**config.mk**
```make
export PLATFORM = asap7
export DESIGN_NAME = vfifo_dual_queue_ctrl_flat
export DESIGN_NICKNAME = d
export VERILOG_FILES = /design/src/rtl/vfifo_pkg.sv /design/src/rtl/vfifo_dual_queue_ctrl_if.sv /design/src/rtl/vfifo_rr_arb2.sv /design/src/rtl/vfifo_dual_queue_ctrl.sv /design/src/flat_wrapper.sv
export SDC_FILE = /design/constraint.sdc
export NUM_CORES = 1
export LEC_CHECK = 0
export BUFFER_PORTS_ARGS = -buffer_cell BUFx4_ASAP7_75t_R
export CORE_ASPECT_RATIO = 0.5
export CORE_UTILIZATION = 49
export CORNER = BC
export DETAILED_ROUTE_END_ITERATION = 8
export GPL_TIMING_DRIVEN = 0
export PLACE_DENSITY_LB_ADDON = 0.05
export SYNTH_ARGS = -nofsm -noshare
export SYNTH_HDL_FRONTEND = slang
export SYNTH_SLANG_ARGS = --single-unit
```
**constraint.sdc**
```tcl
# times in ps, capacitances in fF
create_clock -name clk -period 740 [get_ports clk]
set_input_delay 111 -clock clk [delete_from_list [all_inputs] [get_ports clk]]
set_output_delay 111 -clock clk [all_outputs]
set_load 5 [all_outputs]
```
**src/rtl/vfifo_pkg.sv**
```systemverilog
// Shared constants and pointer helpers for the dual-queue virtual FIFO.
// Imported by the interface, the arbiter and the controller top.
package vfifo_pkg;

  localparam int NUM_Q = 2;
  localparam int QID_W = 1;

  // Pointers carry one extra wrap bit above the index bits.
  // Full: only the wrap bit (bit aw-1) differs.
  function automatic logic ptr_full(
    input logic [31:0] wp,
    input logic [31:0] rp,
    input int          aw
  );
    return (wp ^ rp) == (32'h1 << (aw - 1));
  endfunction

  function automatic logic ptr_empty(
    input logic [31:0] wp,
    input logic [31:0] rp
  );
    return wp == rp;
  endfunction

endpackage

```
**src/rtl/vfifo_dual_queue_ctrl_if.sv**
```systemverilog
// Client-side bundle of the dual-queue FIFO controller.
// master = queue user, slave = controller.
interface vfifo_dual_queue_ctrl_if #(
  parameter int DATA_WIDTH = 32
);
  import vfifo_pkg::*;

  logic [NUM_Q-1:0]            wr_req;
  logic [NUM_Q*DATA_WIDTH-1:0] wr_dat;
  logic [NUM_Q-1:0]            wr_ack;
  logic [NUM_Q-1:0]            rd_req;
  logic [NUM_Q-1:0]            rd_ack;
  logic                        rd_vld;
  logic [QID_W-1:0]            rd_qid;
  logic [DATA_WIDTH-1:0]       rd_dat;
  logic [NUM_Q-1:0]            full;
  logic [NUM_Q-1:0]            empty;

  modport master (
    output wr_req, wr_dat, rd_req,
    input  wr_ack, rd_ack, rd_vld,
    input  rd_qid, rd_dat, full, empty
  );

  modport slave (
    input  wr_req, wr_dat, rd_req,
    output wr_ack, rd_ack, rd_vld,
    output rd_qid, rd_dat, full, empty
  );

endinterface

```
**src/rtl/vfifo_rr_arb2.sv**
```systemverilog
// Two-input round-robin arbiter with one-hot grant.
// On a tie the requester not granted last wins.
module vfifo_rr_arb2
  import vfifo_pkg::*;
(
  input  logic             clk,
  input  logic             rst,
  input  logic [NUM_Q-1:0] elig,
  output logic [NUM_Q-1:0] gnt
);

  logic [QID_W-1:0] last_q;
  logic [QID_W-1:0] last_d;

  // grant selection and last-grant update
  always_comb begin
    gnt    = '0;
    last_d = last_q;
    case (elig)
      2'b01:   gnt = 2'b01;
      2'b10:   gnt = 2'b10;
      2'b11:   gnt = last_q[0] ? 2'b01 : 2'b10;
      default: gnt = '0;
    endcase
    if (|gnt) last_d = gnt[1];
  end

  // last-grant register, queue 1 after reset so queue 0 wins first tie
  always_ff @(posedge clk) begin
    if (rst) last_q <= 1'b1;
    else     last_q <= last_d;
  end

endmodule

```
**src/rtl/vfifo_dual_queue_ctrl.sv**
```systemverilog
// Two FIFOs sharing one dual-port RAM; address MSB selects the queue.
// Optional VFIFO_FILL_COUNT_EN adds a registered per-queue fill output.
module vfifo_dual_queue_ctrl
  import vfifo_pkg::*;
#(
  parameter int DATA_WIDTH = 32,
  parameter int ADDR_WIDTH = 8
) (
  input  logic                        clk,
  input  logic                        rst,
  vfifo_dual_queue_ctrl_if.slave      bus,
`ifdef VFIFO_FILL_COUNT_EN
  output logic [NUM_Q*ADDR_WIDTH-1:0] fill,
`endif
  output logic [ADDR_WIDTH-1:0]       ram_adr_a,
  output logic [DATA_WIDTH-1:0]       ram_d_a,
  output logic                        ram_we_a,
  output logic [ADDR_WIDTH-1:0]       ram_adr_b,
  output logic [DATA_WIDTH-1:0]       ram_d_b,
  output logic                        ram_we_b,
  input  logic [DATA_WIDTH-1:0]       ram_q_b
);

  localparam int PW = ADDR_WIDTH - 1;

  typedef logic [ADDR_WIDTH-1:0] ptr_t;

  ptr_t [NUM_Q-1:0] wptr_q, wptr_d;
  ptr_t [NUM_Q-1:0] rptr_q, rptr_d;

  logic [NUM_Q-1:0] full_q, full_d;
  logic [NUM_Q-1:0] empty_q, empty_d;
  logic             rd_vld_q, rd_vld_d;
  logic [QID_W-1:0] rd_qid_q, rd_qid_d;

  logic [NUM_Q-1:0] wr_elig, rd_elig;
  logic [NUM_Q-1:0] wr_gnt, rd_gnt;
  logic [QID_W-1:0] wr_sel, rd_sel;

  // no grants while in reset; status flags are registered
  assign wr_elig = bus.wr_req & ~full_q & {NUM_Q{~rst}};
  assign rd_elig = bus.rd_req & ~empty_q & {NUM_Q{~rst}};

  vfifo_rr_arb2 u_wr_arb (
    .clk  (clk),
    .rst  (rst),
    .elig (wr_elig),
    .gnt  (wr_gnt)
  );

  vfifo_rr_arb2 u_rd_arb (
    .clk  (clk),
    .rst  (rst),
    .elig (rd_elig),
    .gnt  (rd_gnt)
  );

  assign wr_sel = wr_gnt[1];
  assign rd_sel = rd_gnt[1];

  // RAM port A: write path of the granted queue
  always_comb begin
    ram_we_a  = |wr_gnt;
    ram_adr_a = {wr_sel, wptr_q[wr_sel][PW-1:0]};
    ram_d_a   = bus.wr_dat[wr_sel*DATA_WIDTH +: DATA_WIDTH];
  end

  // RAM port B: read-only, address of the granted queue
  always_comb begin
    ram_we_b  = 1'b0;
    ram_d_b   = '0;
    ram_adr_b = {rd_sel, rptr_q[rd_sel][PW-1:0]};
  end

  // pointer advance, status flags and read-valid pipeline
  always_comb begin
    wptr_d  = wptr_q;
    rptr_d  = rptr_q;
    full_d  = '0;
    empty_d = '0;
    for (int q = 0; q < NUM_Q; q++) begin
      if (wr_gnt[q]) wptr_d[q] = wptr_q[q] + ptr_t'(1);
      if (rd_gnt[q]) rptr_d[q] = rptr_q[q] + ptr_t'(1);
      full_d[q]  = ptr_full(32'(wptr_d[q]),
                            32'(rptr_d[q]),
                            ADDR_WIDTH);
      empty_d[q] = ptr_empty(32'(wptr_d[q]),
                             32'(rptr_d[q]));
    end
    rd_vld_d = |rd_gnt;
    rd_qid_d = rd_sel;
  end

  // state registers
  always_ff @(posedge clk) begin
    if (rst) begin
      wptr_q   <= '0;
      rptr_q   <= '0;
      full_q   <= '0;
      empty_q  <= '1;
      rd_vld_q <= 1'b0;
      rd_qid_q <= '0;
    end else begin
      wptr_q   <= wptr_d;
      rptr_q   <= rptr_d;
      full_q   <= full_d;
      empty_q  <= empty_d;
      rd_vld_q <= rd_vld_d;
      rd_qid_q <= rd_qid_d;
    end
  end

`ifdef VFIFO_FILL_COUNT_EN
  ptr_t [NUM_Q-1:0] fill_q, fill_d;

  // occupancy follows the next pointers
  always_comb begin
    fill_d = '0;
    for (int q = 0; q < NUM_Q; q++) begin
      fill_d[q] = wptr_d[q] - rptr_d[q];
    end
  end

  // fill register
  always_ff @(posedge clk) begin
    if (rst) fill_q <= '0;
    else     fill_q <= fill_d;
  end

  assign fill = fill_q;
`endif

  // rd_vld is masked in a reset cycle so a pending read is dropped
  assign bus.wr_ack = wr_gnt;
  assign bus.rd_ack = rd_gnt;
  assign bus.rd_vld = rd_vld_q & ~rst;
  assign bus.rd_qid = rd_qid_q;
  assign bus.rd_dat = ram_q_b;
  assign bus.full   = full_q;
  assign bus.empty  = empty_q;

endmodule

```
**src/flat_wrapper.sv**
```systemverilog
// flat-port wrapper written by rule: the top's interface ports become plain ports
module vfifo_dual_queue_ctrl_flat import vfifo_pkg::*;
#(
  parameter int DATA_WIDTH = 32,
  parameter int ADDR_WIDTH = 8
)
  (clk, rst, ram_adr_a, ram_d_a, ram_we_a, ram_adr_b, ram_d_b, ram_we_b, ram_q_b, bus_wr_req, bus_wr_dat, bus_rd_req, bus_wr_ack, bus_rd_ack, bus_rd_vld, bus_rd_qid, bus_rd_dat, bus_full, bus_empty);
  vfifo_dual_queue_ctrl_if #(.DATA_WIDTH(DATA_WIDTH)) bus_i ();
  input  logic clk;
  input  logic rst;
  output logic [ADDR_WIDTH-1:0] ram_adr_a;
  output logic [DATA_WIDTH-1:0] ram_d_a;
  output logic ram_we_a;
  output logic [ADDR_WIDTH-1:0] ram_adr_b;
  output logic [DATA_WIDTH-1:0] ram_d_b;
  output logic ram_we_b;
  input  logic [DATA_WIDTH-1:0] ram_q_b;
  input wire logic [$bits(bus_i.wr_req)-1:0] bus_wr_req;
  input wire logic [$bits(bus_i.wr_dat)-1:0] bus_wr_dat;
  input wire logic [$bits(bus_i.rd_req)-1:0] bus_rd_req;
  output wire logic [$bits(bus_i.wr_ack)-1:0] bus_wr_ack;
  output wire logic [$bits(bus_i.rd_ack)-1:0] bus_rd_ack;
  output wire logic [$bits(bus_i.rd_vld)-1:0] bus_rd_vld;
  output wire logic [$bits(bus_i.rd_qid)-1:0] bus_rd_qid;
  output wire logic [$bits(bus_i.rd_dat)-1:0] bus_rd_dat;
  output wire logic [$bits(bus_i.full)-1:0] bus_full;
  output wire logic [$bits(bus_i.empty)-1:0] bus_empty;
  assign bus_i.wr_req = bus_wr_req;
  assign bus_i.wr_dat = bus_wr_dat;
  assign bus_i.rd_req = bus_rd_req;
  assign bus_wr_ack = bus_i.wr_ack;
  assign bus_rd_ack = bus_i.rd_ack;
  assign bus_rd_vld = bus_i.rd_vld;
  assign bus_rd_qid = bus_i.rd_qid;
  assign bus_rd_dat = bus_i.rd_dat;
  assign bus_full = bus_i.full;
  assign bus_empty = bus_i.empty;
  vfifo_dual_queue_ctrl #(.DATA_WIDTH(DATA_WIDTH), .ADDR_WIDTH(ADDR_WIDTH)) u_core (.clk(clk), .rst(rst), .bus(bus_i), .ram_adr_a(ram_adr_a), .ram_d_a(ram_d_a), .ram_we_a(ram_we_a), .ram_adr_b(ram_adr_b), .ram_d_b(ram_d_b), .ram_we_b(ram_we_b), .ram_q_b(ram_q_b));
endmodule
```
==> impl_metrics.tcl, run 1 <==
set metrics [dict create \
    post-cts-setup-buffer-count 0 \
    synth_cell_types 28 \
    grt_pass1_vias 3733 \
    min_period_ps 385.3 \
    synth_seq_area_share 0.2508 \
    syn_area_sq_um 46.51 \
    dr_total_vias 4032 \
    cts-buffers-inserted 5 \
    syn_to_final_growth_pct 43.70 \
    synthTopCellsByArea "DFFHQNx1, BUFx2, AND2x2" \
    rows 25 \
    synth_compound_area_frac 0.1561 \
    fp.dieW_um 15.78 \
    drt_first_pass_iters 3 \
    vias_per_cell 6.194 \
    grt_max_degree 15 \
    wl_per_cell_um 1.957 \
    finalWirelength_mm 1.274 \
    grtUsagem4 0.04953 \
    setup-tns-final_ps 0 \
    nFillCells 550 \
    worstMarginPinSlew_ps 47.08 \
    insertion_delay_ps 43 \
    clkSinkCount 40 \
    die_h_um 8.889 \
    clock_skew_ps 2.635 \
    yosys.area.top_type "DFFHQNx1" \
    synth_comb_area_leader "simple AND/OR/NAND/NOR gates" \
    synth_xor_area_frac 0.1455 \
    top_usage_layer "M2" \
    die-area_sq_um 140.3 \
    cts-resized-gates 0 \
    num-nets-final 702 \
    final_area_sq_um 66.83 \
    status "finished, final reports clean" \
    grt_pass1_wl_mm 1.904 \
    maxCapViolCount 0 \
    dpl.hpwl_mm 1.101 \
    ios 226 \
    start_util 0.5024 \
    finalCoreUtilization 0.7219 \
    cts_tree "built" \
    rsz0062_at_grt "false" \
    cp_max_fo 11 \
    power_density_mw_per_mm2 3858 \
    gp_routability_congestion 0.5573 \
    drt_iter0_markers 58 \
    antenna_left 0 \
    synth-simple-area-share 0.2956 \
    grt.total_usage 0.1076 \
    gr-total-overflow 0 \
    hold_viol 0 \
    htree_num_levels 2 \
    use_m2 0.2413 \
    cts_hold_buf 0 \
    cts-root-buf "BUFx4" \
    n_antenna_cell 0 \
    synth_adder_area_share 0 \
    yosys_warnings 1 \
    syn_area_per_cell_sq_um 0.1160 \
    startpoint_type "input pin" \
    place_area_sq_um 65.70 \
    fin_crit_sh 0.5206 \
    critPathKind "input pin to primary output" \
    synth_top_area_frac 0.2508 \
    peakVddDrop_uv 1855 \
    remaining_drc_errors 0 \
    slew_headroom 0.8529 \
    use_m3 0.1956 \
    cp.required_ps 629 \
    drive_gt1_frac 0.6389 \
    cts.clk_slew.worst_paths_ps 20 \
    portBuffers 160 \
    slew_viol_final 0 \
    hp-class "flip-flop to flip-flop" \
    arrival_ps 274 \
    core_sq_um 92.58 \
    cts_buffer_depth 2 \
    p_leak_nw 46.72 \
    end_kind "primary output" \
    setup_viol 0 \
    fmax_ghz 2.596 \
    ys_ff_latch 40 \
    synth_cells 401 \
]
[cells in the mapped netlist]
master / count
BUFx2: 80
AND2x2: 66
DFFHQNx1: 40
AO21x1: 35
XOR2x2: 23
NAND2x1: 19
XNOR2x2: 17
INVx1: 16
AOI21x1: 15
OR3x1: 14
OR4x1: 12
AND3x1: 11
NOR2x1: 9
OR2x2: 9
OA21x2: 8
AND4x1: 4
AO31x2: 3
BUFx6f: 3
OR5x1: 3
AO211x2: 2
NOR3x1: 2
OA211x2: 2
OAI21x1: 2
XNOR2x1: 2
AND4x2: 1
INVx2: 1
OR5x2: 1
TIELOx1: 1
[final timing paths]
kind | from | endpoint | slack, ps | cells past startpoint
max | rst | ram_d_a[29] | 355 | 8
min | u_core.rptr_q[15] | u_core.rptr_q[15] | 47 | 2
max reg2reg | u_core.bus.empty[0] | u_core.bus.full[1] | 487 | 7
min reg2reg | u_core.rptr_q[15] | u_core.rptr_q[15] | 47 | 2
[power breakdown]
part           internal [mW]  total (mW)  switching, mW  leakage (nW)
sequential            0.0840      0.0865        0.00242          6.47
combinational         0.0532       0.104         0.0505          39.3
clock                 0.0362      0.0676         0.0314         0.984
[sequential cells by signal, indices dropped and copies added, names as in the netlist]
| signal | flops |
|---|---|
| u_core.rptr_q | 16 |
| u_core.wptr_q | 16 |
| u_core.rd_vld_q | 1 |
| u_core.bus.rd_qid | 1 |
| u_core.u_rd_arb.last_q | 1 |
| u_core.bus.empty | 2 |
| u_core.bus.full | 2 |
| u_core.u_wr_arb.last_q | 1 |
[kinds of logic (layout without fill, tap and decap cells)]
| family | after synthesis | after routing |
|---|---|---|
| compound gates | 67 | 67 |
| xor+xnor | 42 | 42 |
| buf+inv | 100 | 268 |
| flops | 40 | 40 |
| other cells | 1 | 33 |
| simple gates | 151 | 151 |
[layout by cell type, fill, tap and decap left out, types with 15 or more instances in the layout]
cell	instances
AND2x2	66
AO21x1	35
AOI21x1	15
BUFx2	80
BUFx4	165
DFFHQNx1	40
INVx1	16
NAND2x1	19
TIELOx1	33
XNOR2x2	17
XOR2x2	23
[through the flow]
step | instances | setup slack (ps) | hold WS, ps | power (mW)
floorplan | 433 | 388.3 | 44.95 | 0.1542
global placement | 643 | 354.9 | 45.77 | 0.1930
detailed placement | 643 | 354.3 | 46.72 | 0.1934
CTS | 651 | 354.4 | 46.93 | 0.2584
global route | 651 | 348.0 | 48.27 | 0.2639
finish | 651 | 354.7 | 47.26 | 0.2578
[area by class of cell]
type,instances,area (sq um),share of cell area
clock buffer,6,0.9477,0.01418
tap,50,1.458,0.02182
buffer,83,6.269,0.09380
clock inverter,2,0.1895,0.002836
sequential,40,11.66,0.1745
inverter,17,0.7582,0.01134
multi-input combinational,260,27.77,0.4156
tie,33,1.443,0.02160
timing repair buffer,160,16.33,0.2443
[critical path, cell delays in order]
cell and delay [ps]:
BUFx4 17, BUFx6f 17, AO211x2 24, INVx1 18, BUFx2 27, AND2x2 18, AO21x1 15, BUFx4 22
[per-layer routing]
metal  up-vias  wire, um
M7           -         0
M6           0         0
M5           0       101
M4         126       170
M3         312       513
M2        1984       489
M1        1610         -
Power figures use the tool's default switching activity.
==> run 2: changes to the inputs <==
--- a/config.mk
+++ b/config.mk
@@ -5,9 +5,10 @@
 export SDC_FILE = /design/constraint.sdc
 export NUM_CORES = 1
 export LEC_CHECK = 0
+export ABC_AREA = 1
 export BUFFER_PORTS_ARGS = -buffer_cell BUFx4_ASAP7_75t_R
 export CORE_ASPECT_RATIO = 0.5
-export CORE_UTILIZATION = 49
+export CORE_UTILIZATION = 43
 export CORNER = BC
 export DETAILED_ROUTE_END_ITERATION = 8
 export GPL_TIMING_DRIVEN = 0
==> constraint.sdc (replaced) <==
# times in ps, capacitances in fF
create_clock -name clk -period 340 [get_ports clk]
set_input_delay 51 -clock clk [delete_from_list [all_inputs] [get_ports clk]]
set_output_delay 51 -clock clk [all_outputs]
set_load 5 [all_outputs]
==> impl_metrics.tcl, run 2 <==
set metrics [dict create \
    dpl.hpwl_mm 1.258 \
    n_antenna_cell 0 \
    slew_viol_final 0 \
    power_uw 576.2 \
    reg_top3 "u_core.rptr_q: 16 flops, u_core.wptr_q: 16 flops" \
    hp-class "input pin to flip-flop" \
    syn_area_per_cell_sq_um 0.1103 \
    cp_max_fo 11 \
    cts_hold_buf 0 \
    remaining_drc_errors 0 \
    htree_num_levels 2 \
    num-nets-final 802 \
    grt_pass1_wl_mm 2.205 \
    post-cts-setup-buffer-count 0 \
    synthTopCellsByArea "DFFHQNx1, NOR2x1, BUFx2" \
    wl_per_cell_um 1.934 \
    critPathKind "flip-flop to primary output" \
    wl_m4_um 214 \
    core_sq_um 125.2 \
    die-area_sq_um 181.0 \
    fp.dieW_um 18.05 \
    async_flop_share 0 \
    insertion_delay_ps 44 \
    die_h_um 10.03 \
    arrival_ps 265 \
    ios 226 \
    power_density_mw_per_mm2 7597 \
    cts_buffer_depth 2 \
    cts_tree "built" \
    p_leak_nw 50.95 \
    worstMarginPinSlew_ps 61.19 \
    yosys_warnings 1 \
    synth-main-ff-cell "DFFHQNx1" \
    peakVddDrop_uv 2368 \
    syn_to_final_growth_pct 36.93 \
    drt_first_pass_iters 3 \
    m3WireLength_um 566 \
    synth.most_common_cell "NOR2x1" \
    cp.required_ps 289 \
    holdWs_ps 31.72 \
    clock_skew_ps 2.933 \
    maxCapViolCount 0 \
    mostFrequentLayoutCell "BUFx4" \
    nFillCells 724 \
    antenna_left 0 \
    fmax_ghz 3.161 \
    syn_area_sq_um 55.39 \
    final_area_sq_um 75.85 \
    portBuffers 159 \
    synth_top_area_frac 0.2106 \
    slew_headroom 0.8088 \
    gr-total-overflow 0 \
    grt_pass1_vias 4250 \
    finalCoreUtilization 0.6060 \
    drt_iter0_markers 71 \
    grt.total_usage 0.09667 \
    cts-root-buf "BUFx4" \
    layout_common_cells "BUFx4, NOR2x1, BUFx2" \
    cts.clk_slew.worst_paths_ps 21 \
    yosys.area.top_type "DFFHQNx1" \
    startpoint_type "flip-flop" \
    end_kind "primary output" \
    ys_ff_latch 40 \
    place_area_sq_um 74.71 \
    start_util 0.4426 \
    synth_cell_types 27 \
    gp_routability_congestion 0.5470 \
    dr_total_vias 4521 \
    clkSinkCount 40 \
    setup_viol 0 \
    hold_viol 0 \
    synth_seq_area_share 0.2106 \
    rsz0062_at_grt "false" \
    setup-tns-final_ps 0 \
    drive_gt1_frac 0.4536 \
    rows 29 \
    min_period_ps 316.4 \
    status "finished, final reports clean" \
    cts-resized-gates 0 \
    synthTopCellsByCount "NOR2x1, BUFx2, AO21x1" \
    fin_crit_sh 0.9306 \
    grt_max_degree 15 \
    cts-buffers-inserted 5 \
    wl_m2_um 604 \
    finalWirelength_mm 1.468 \
    synth_cells 502 \
    vias_per_cell 5.957 \
]
[run 2: changes by cell type in the layout (fill, tap and decap cells not counted), moves of 12 or more]
cell     before  now
NAND2x1      19   48
INVx1        16   38
NOR2x1        9   90
OR3x1        14    0
OAI21x1       2   25
AND2x2       66   15
AO21x1       35   50
XNOR2x2      17    3
OR4x1        12    0
AND3x1       11   34
[run 2: kinds of logic (layout without fill, tap and decap cells)]
kind of cell / Yosys count / in the layout / share of synthesized area
flops: 40 / 40 / 0.2106
buf+inv: 131 / 298 / 0.1653
compound gates: 87 / 87 / 0.1566
xor+xnor: 35 / 35 / 0.1029
simple gates: 208 / 208 / 0.3638
other cells: 1 / 33 / 0.0007897
[run 2: path summary, 6_finish.rpt]
check                                         start                  to  slack, ps  cells past startpoint
worst max register to register   u_core.bus.full[0]  u_core.bus.full[1]        107                     10
worst min-delay path                  bus_rd_req[0]     u_core.rd_vld_q         32                      3
worst max-delay path            u_core.bus.empty[0]        ram_adr_b[5]         24                      8
worst min register to register     u_core.rptr_q[6]    u_core.rptr_q[6]         52                      3
[run 2: stage by stage]
| step | cells | worst slack [ps] |
|---|---|---|
| after detailed placement | 751 | 61.03 |
| after CTS | 759 | 24.49 |
| after floorplan | 534 | 84.88 |
| after global placement | 751 | 61.99 |
| final | 759 | 23.61 |
| after global routing | 759 | 14.82 |
[run 2: critical path, stage by stage, from the launching register on]
cell,delay [ps]
DFFHQNx1,52
NAND2x1,28
NOR2x1,21
NOR2x2,21
BUFx12f,20
BUFx2,26
NOR2x1,11
AO21x1,18
BUFx4,22
[run 2: report_power, final]
part / internal [mW] / switching, mW / leakage (nW)
logic: 0.114 / 0.122 / 43.5
clock network: 0.0788 / 0.0700 / 0.984
registers: 0.184 / 0.00706 / 6.47
total: 0.377 / 0.199 / 51.0
[run 2: area by class of cell]
cell class / count / area [sq um] / share of cell area
timing repair buffer: 159 / 16.23 / 0.2140
multi-input combinational: 330 / 34.53 / 0.4552
buffer: 91 / 7.290 / 0.09612
tap: 58 / 1.691 / 0.02230
tie: 33 / 1.443 / 0.01903
clock inverter: 2 / 0.1895 / 0.002499
sequential: 40 / 11.66 / 0.1538
clock buffer: 6 / 0.9477 / 0.01250
inverter: 40 / 1.866 / 0.02461
[run 2: per-layer routing]
layer  track usage  part of all wire
M7               0                 0
M6               0                 0
M5         0.03006             0.056
M4         0.04700              0.15
M3          0.1670              0.39
M2          0.2305              0.41
==> run 3: changes to the inputs <==
--- a/config.mk
+++ b/config.mk
@@ -7,8 +7,10 @@
 export LEC_CHECK = 0
 export ABC_AREA = 1
 export BUFFER_PORTS_ARGS = -buffer_cell BUFx4_ASAP7_75t_R
+export CELL_PAD_IN_SITES_DETAIL_PLACEMENT = 1
+export CELL_PAD_IN_SITES_GLOBAL_PLACEMENT = 1
 export CORE_ASPECT_RATIO = 0.5
-export CORE_UTILIZATION = 43
+export CORE_UTILIZATION = 31
 export CORNER = BC
 export DETAILED_ROUTE_END_ITERATION = 8
 export GPL_TIMING_DRIVEN = 0
==> impl_metrics.tcl, run 3 (synthesis results as in run 2) <==
set metrics [dict create \
    status "finished, final reports clean" \
    startpoint_type "flip-flop" \
    cp.required_ps 289 \
    end_kind "primary output" \
    antenna_left 0 \
    layout_common_cells "BUFx4, NOR2x1, BUFx2" \
    drt_first_pass_iters 2 \
    sw_frac_of_total 0.3571 \
    remaining_drc_errors 0 \
    gr-total-overflow 0 \
    peakVddDrop_uv 2064 \
    slowest_delay_ps 51 \
    portBuffers 159 \
    start_util 0.3202 \
    drive_gt1_frac 0.4536 \
    combPwrFrac 0.437 \
    die_h_um 11.45 \
    stdcell_count 769 \
    cp_num_buf_inv 3 \
    cts.clk_slew.worst_paths_ps 20 \
    min_period_ps 313.9 \
    cp_max_fo 11 \
    p_int_uw 349.2 \
    worstMarginPinSlew_ps 63.27 \
    gp_routability_congestion 0.5530 \
    share_seq_of_total_power 0.351 \
    cts-resized-gates 0 \
    critPathKind "flip-flop to primary output" \
    cts_hold_buf 0 \
    reg_top3 "u_core.rptr_q: 16 flops, u_core.wptr_q: 16 flops" \
    insertion_delay_ps 44 \
    cts-buffers-inserted 5 \
    slew_viol_final 0 \
    fp.dieW_um 20.90 \
    clkSinkCount 40 \
    clock_skew_ps 3.154 \
    slew_headroom 0.8023 \
    power_density_mw_per_mm2 7167 \
    setup-tns-final_ps 0 \
    hp-class "input pin to flip-flop" \
    cts_tree "built" \
    vias_per_cell 5.951 \
    clockPowerShare 0.212 \
    wl_per_cell_um 2.129 \
    syn_to_final_growth_pct 36.88 \
    fin_crit_sh 0.9234 \
    ios 226 \
    cp_slowest_cell "DFFHQNx1" \
    dr_total_vias 4576 \
    post-place-cells 761 \
    cp_cell_sequence "NAND2x1 -> NOR2x1 -> NOR2x2 -> BUFx12f -> BUFx2 -> NOR2x1 -> AO21x1 -> BUFx4" \
    grt_pass1_wl_mm 2.443 \
    cp_top_family "simple AND/OR/NAND/NOR gates" \
    setup_viol 0 \
    mostFrequentLayoutCell "BUFx4" \
    grt_pass1_vias 4490 \
    arrival_ps 263 \
    maxCapViolCount 0 \
    cpMostUsedCell "NOR2x1" \
    grt.total_usage 0.08077 \
    num-nets-final 802 \
    dpl.hpwl_mm 1.419 \
    die-area_sq_um 239.4 \
    cts_buffer_depth 2 \
    finalWirelength_mm 1.637 \
    post-cts-setup-buffer-count 0 \
    n_antenna_cell 0 \
    core_sq_um 173.0 \
    p_leak_nw 50.57 \
    htree_num_levels 2 \
    switchingPower_uw 194.1 \
    fmax_ghz 3.185 \
    cts-root-buf "BUFx4" \
    grt_max_degree 13 \
    hold_viol 0 \
    drt_iter0_markers 62 \
    rsz0062_at_grt "false" \
    rows 34 \
]
-- run 3: cell types whose count changed in the layout (fill, tap and decap cells not counted), sizes merged --
cell  delta
BUF      +1
INV      -1
-- run 3: worst min-delay path, delay by kind of cell --
kind	cells	cell delay [ps]
AND/OR/NAND/NOR	2	19
buffers and inverters	1	18
-- run 3: per-layer routing --
metal,vias up,track usage,routed length [um]
M6,0,0,0
M3,289,0.1329,604
M7,-,0,0
M5,0,0.02276,71
M2,2347,0.1986,737
M4,84,0.04430,223
M1,1856,-,-
-- run 3: per-stage QoR --
stage | util | power (mW) | cell area [sq um] | hold WS [ps] | setup slack (ps)
finish | 0.4382 | 0.5433 | 75.82 | 32.33 | 26.06
global route | 0.4382 | 0.5593 | 75.82 | 31.10 | 15.19
CTS | 0.4382 | 0.5479 | 75.82 | 31.37 | 23.48
detailed placement | 0.4335 | 0.4363 | 75.00 | 51.71 | 58.36
global placement | 0.4335 | 0.4357 | 75.00 | 52.25 | 59.83
floorplan | - | 0.3522 | 56.79 | 48.62 | 84.88
-- run 3: worst paths after layout --
path	from	cells past startpoint	to	slack [ps]
setup / recovery	u_core.bus.empty[0]	8	ram_adr_b[4]	26
hold / removal	bus_rd_req[0]	3	u_core.rd_vld_q	32
setup reg to reg	u_core.bus.full[1]	10	u_core.bus.full[1]	105
hold reg to reg	u_core.rptr_q[6]	3	u_core.rptr_q[6]	52
-- run 3: layout make-up --
type | instances | area [sq um]
Tap cell | 68 | 1.983
Clock buffer | 7 | 0.7436
Clock inverter | 1 | 0.07290
Timing Repair Buffer | 159 | 16.23
Fill cell | 1242 | 97.19
Inverter | 40 | 1.866
Sequential cell | 40 | 11.66
Multi-Input combinational cell | 330 | 34.53
Tie cell | 33 | 1.443
Buffer | 91 | 7.290
-- run 3: power groups by stage --
stage	logic (mW)	registers [mW]	clock network (mW)
final	0.237	0.191	0.115
after CTS	0.239	0.191	0.118
after global routing	0.245	0.191	0.123
after detailed placement	0.238	0.198	0
after global placement	0.238	0.198	0
after floorplan	0.155	0.197	0
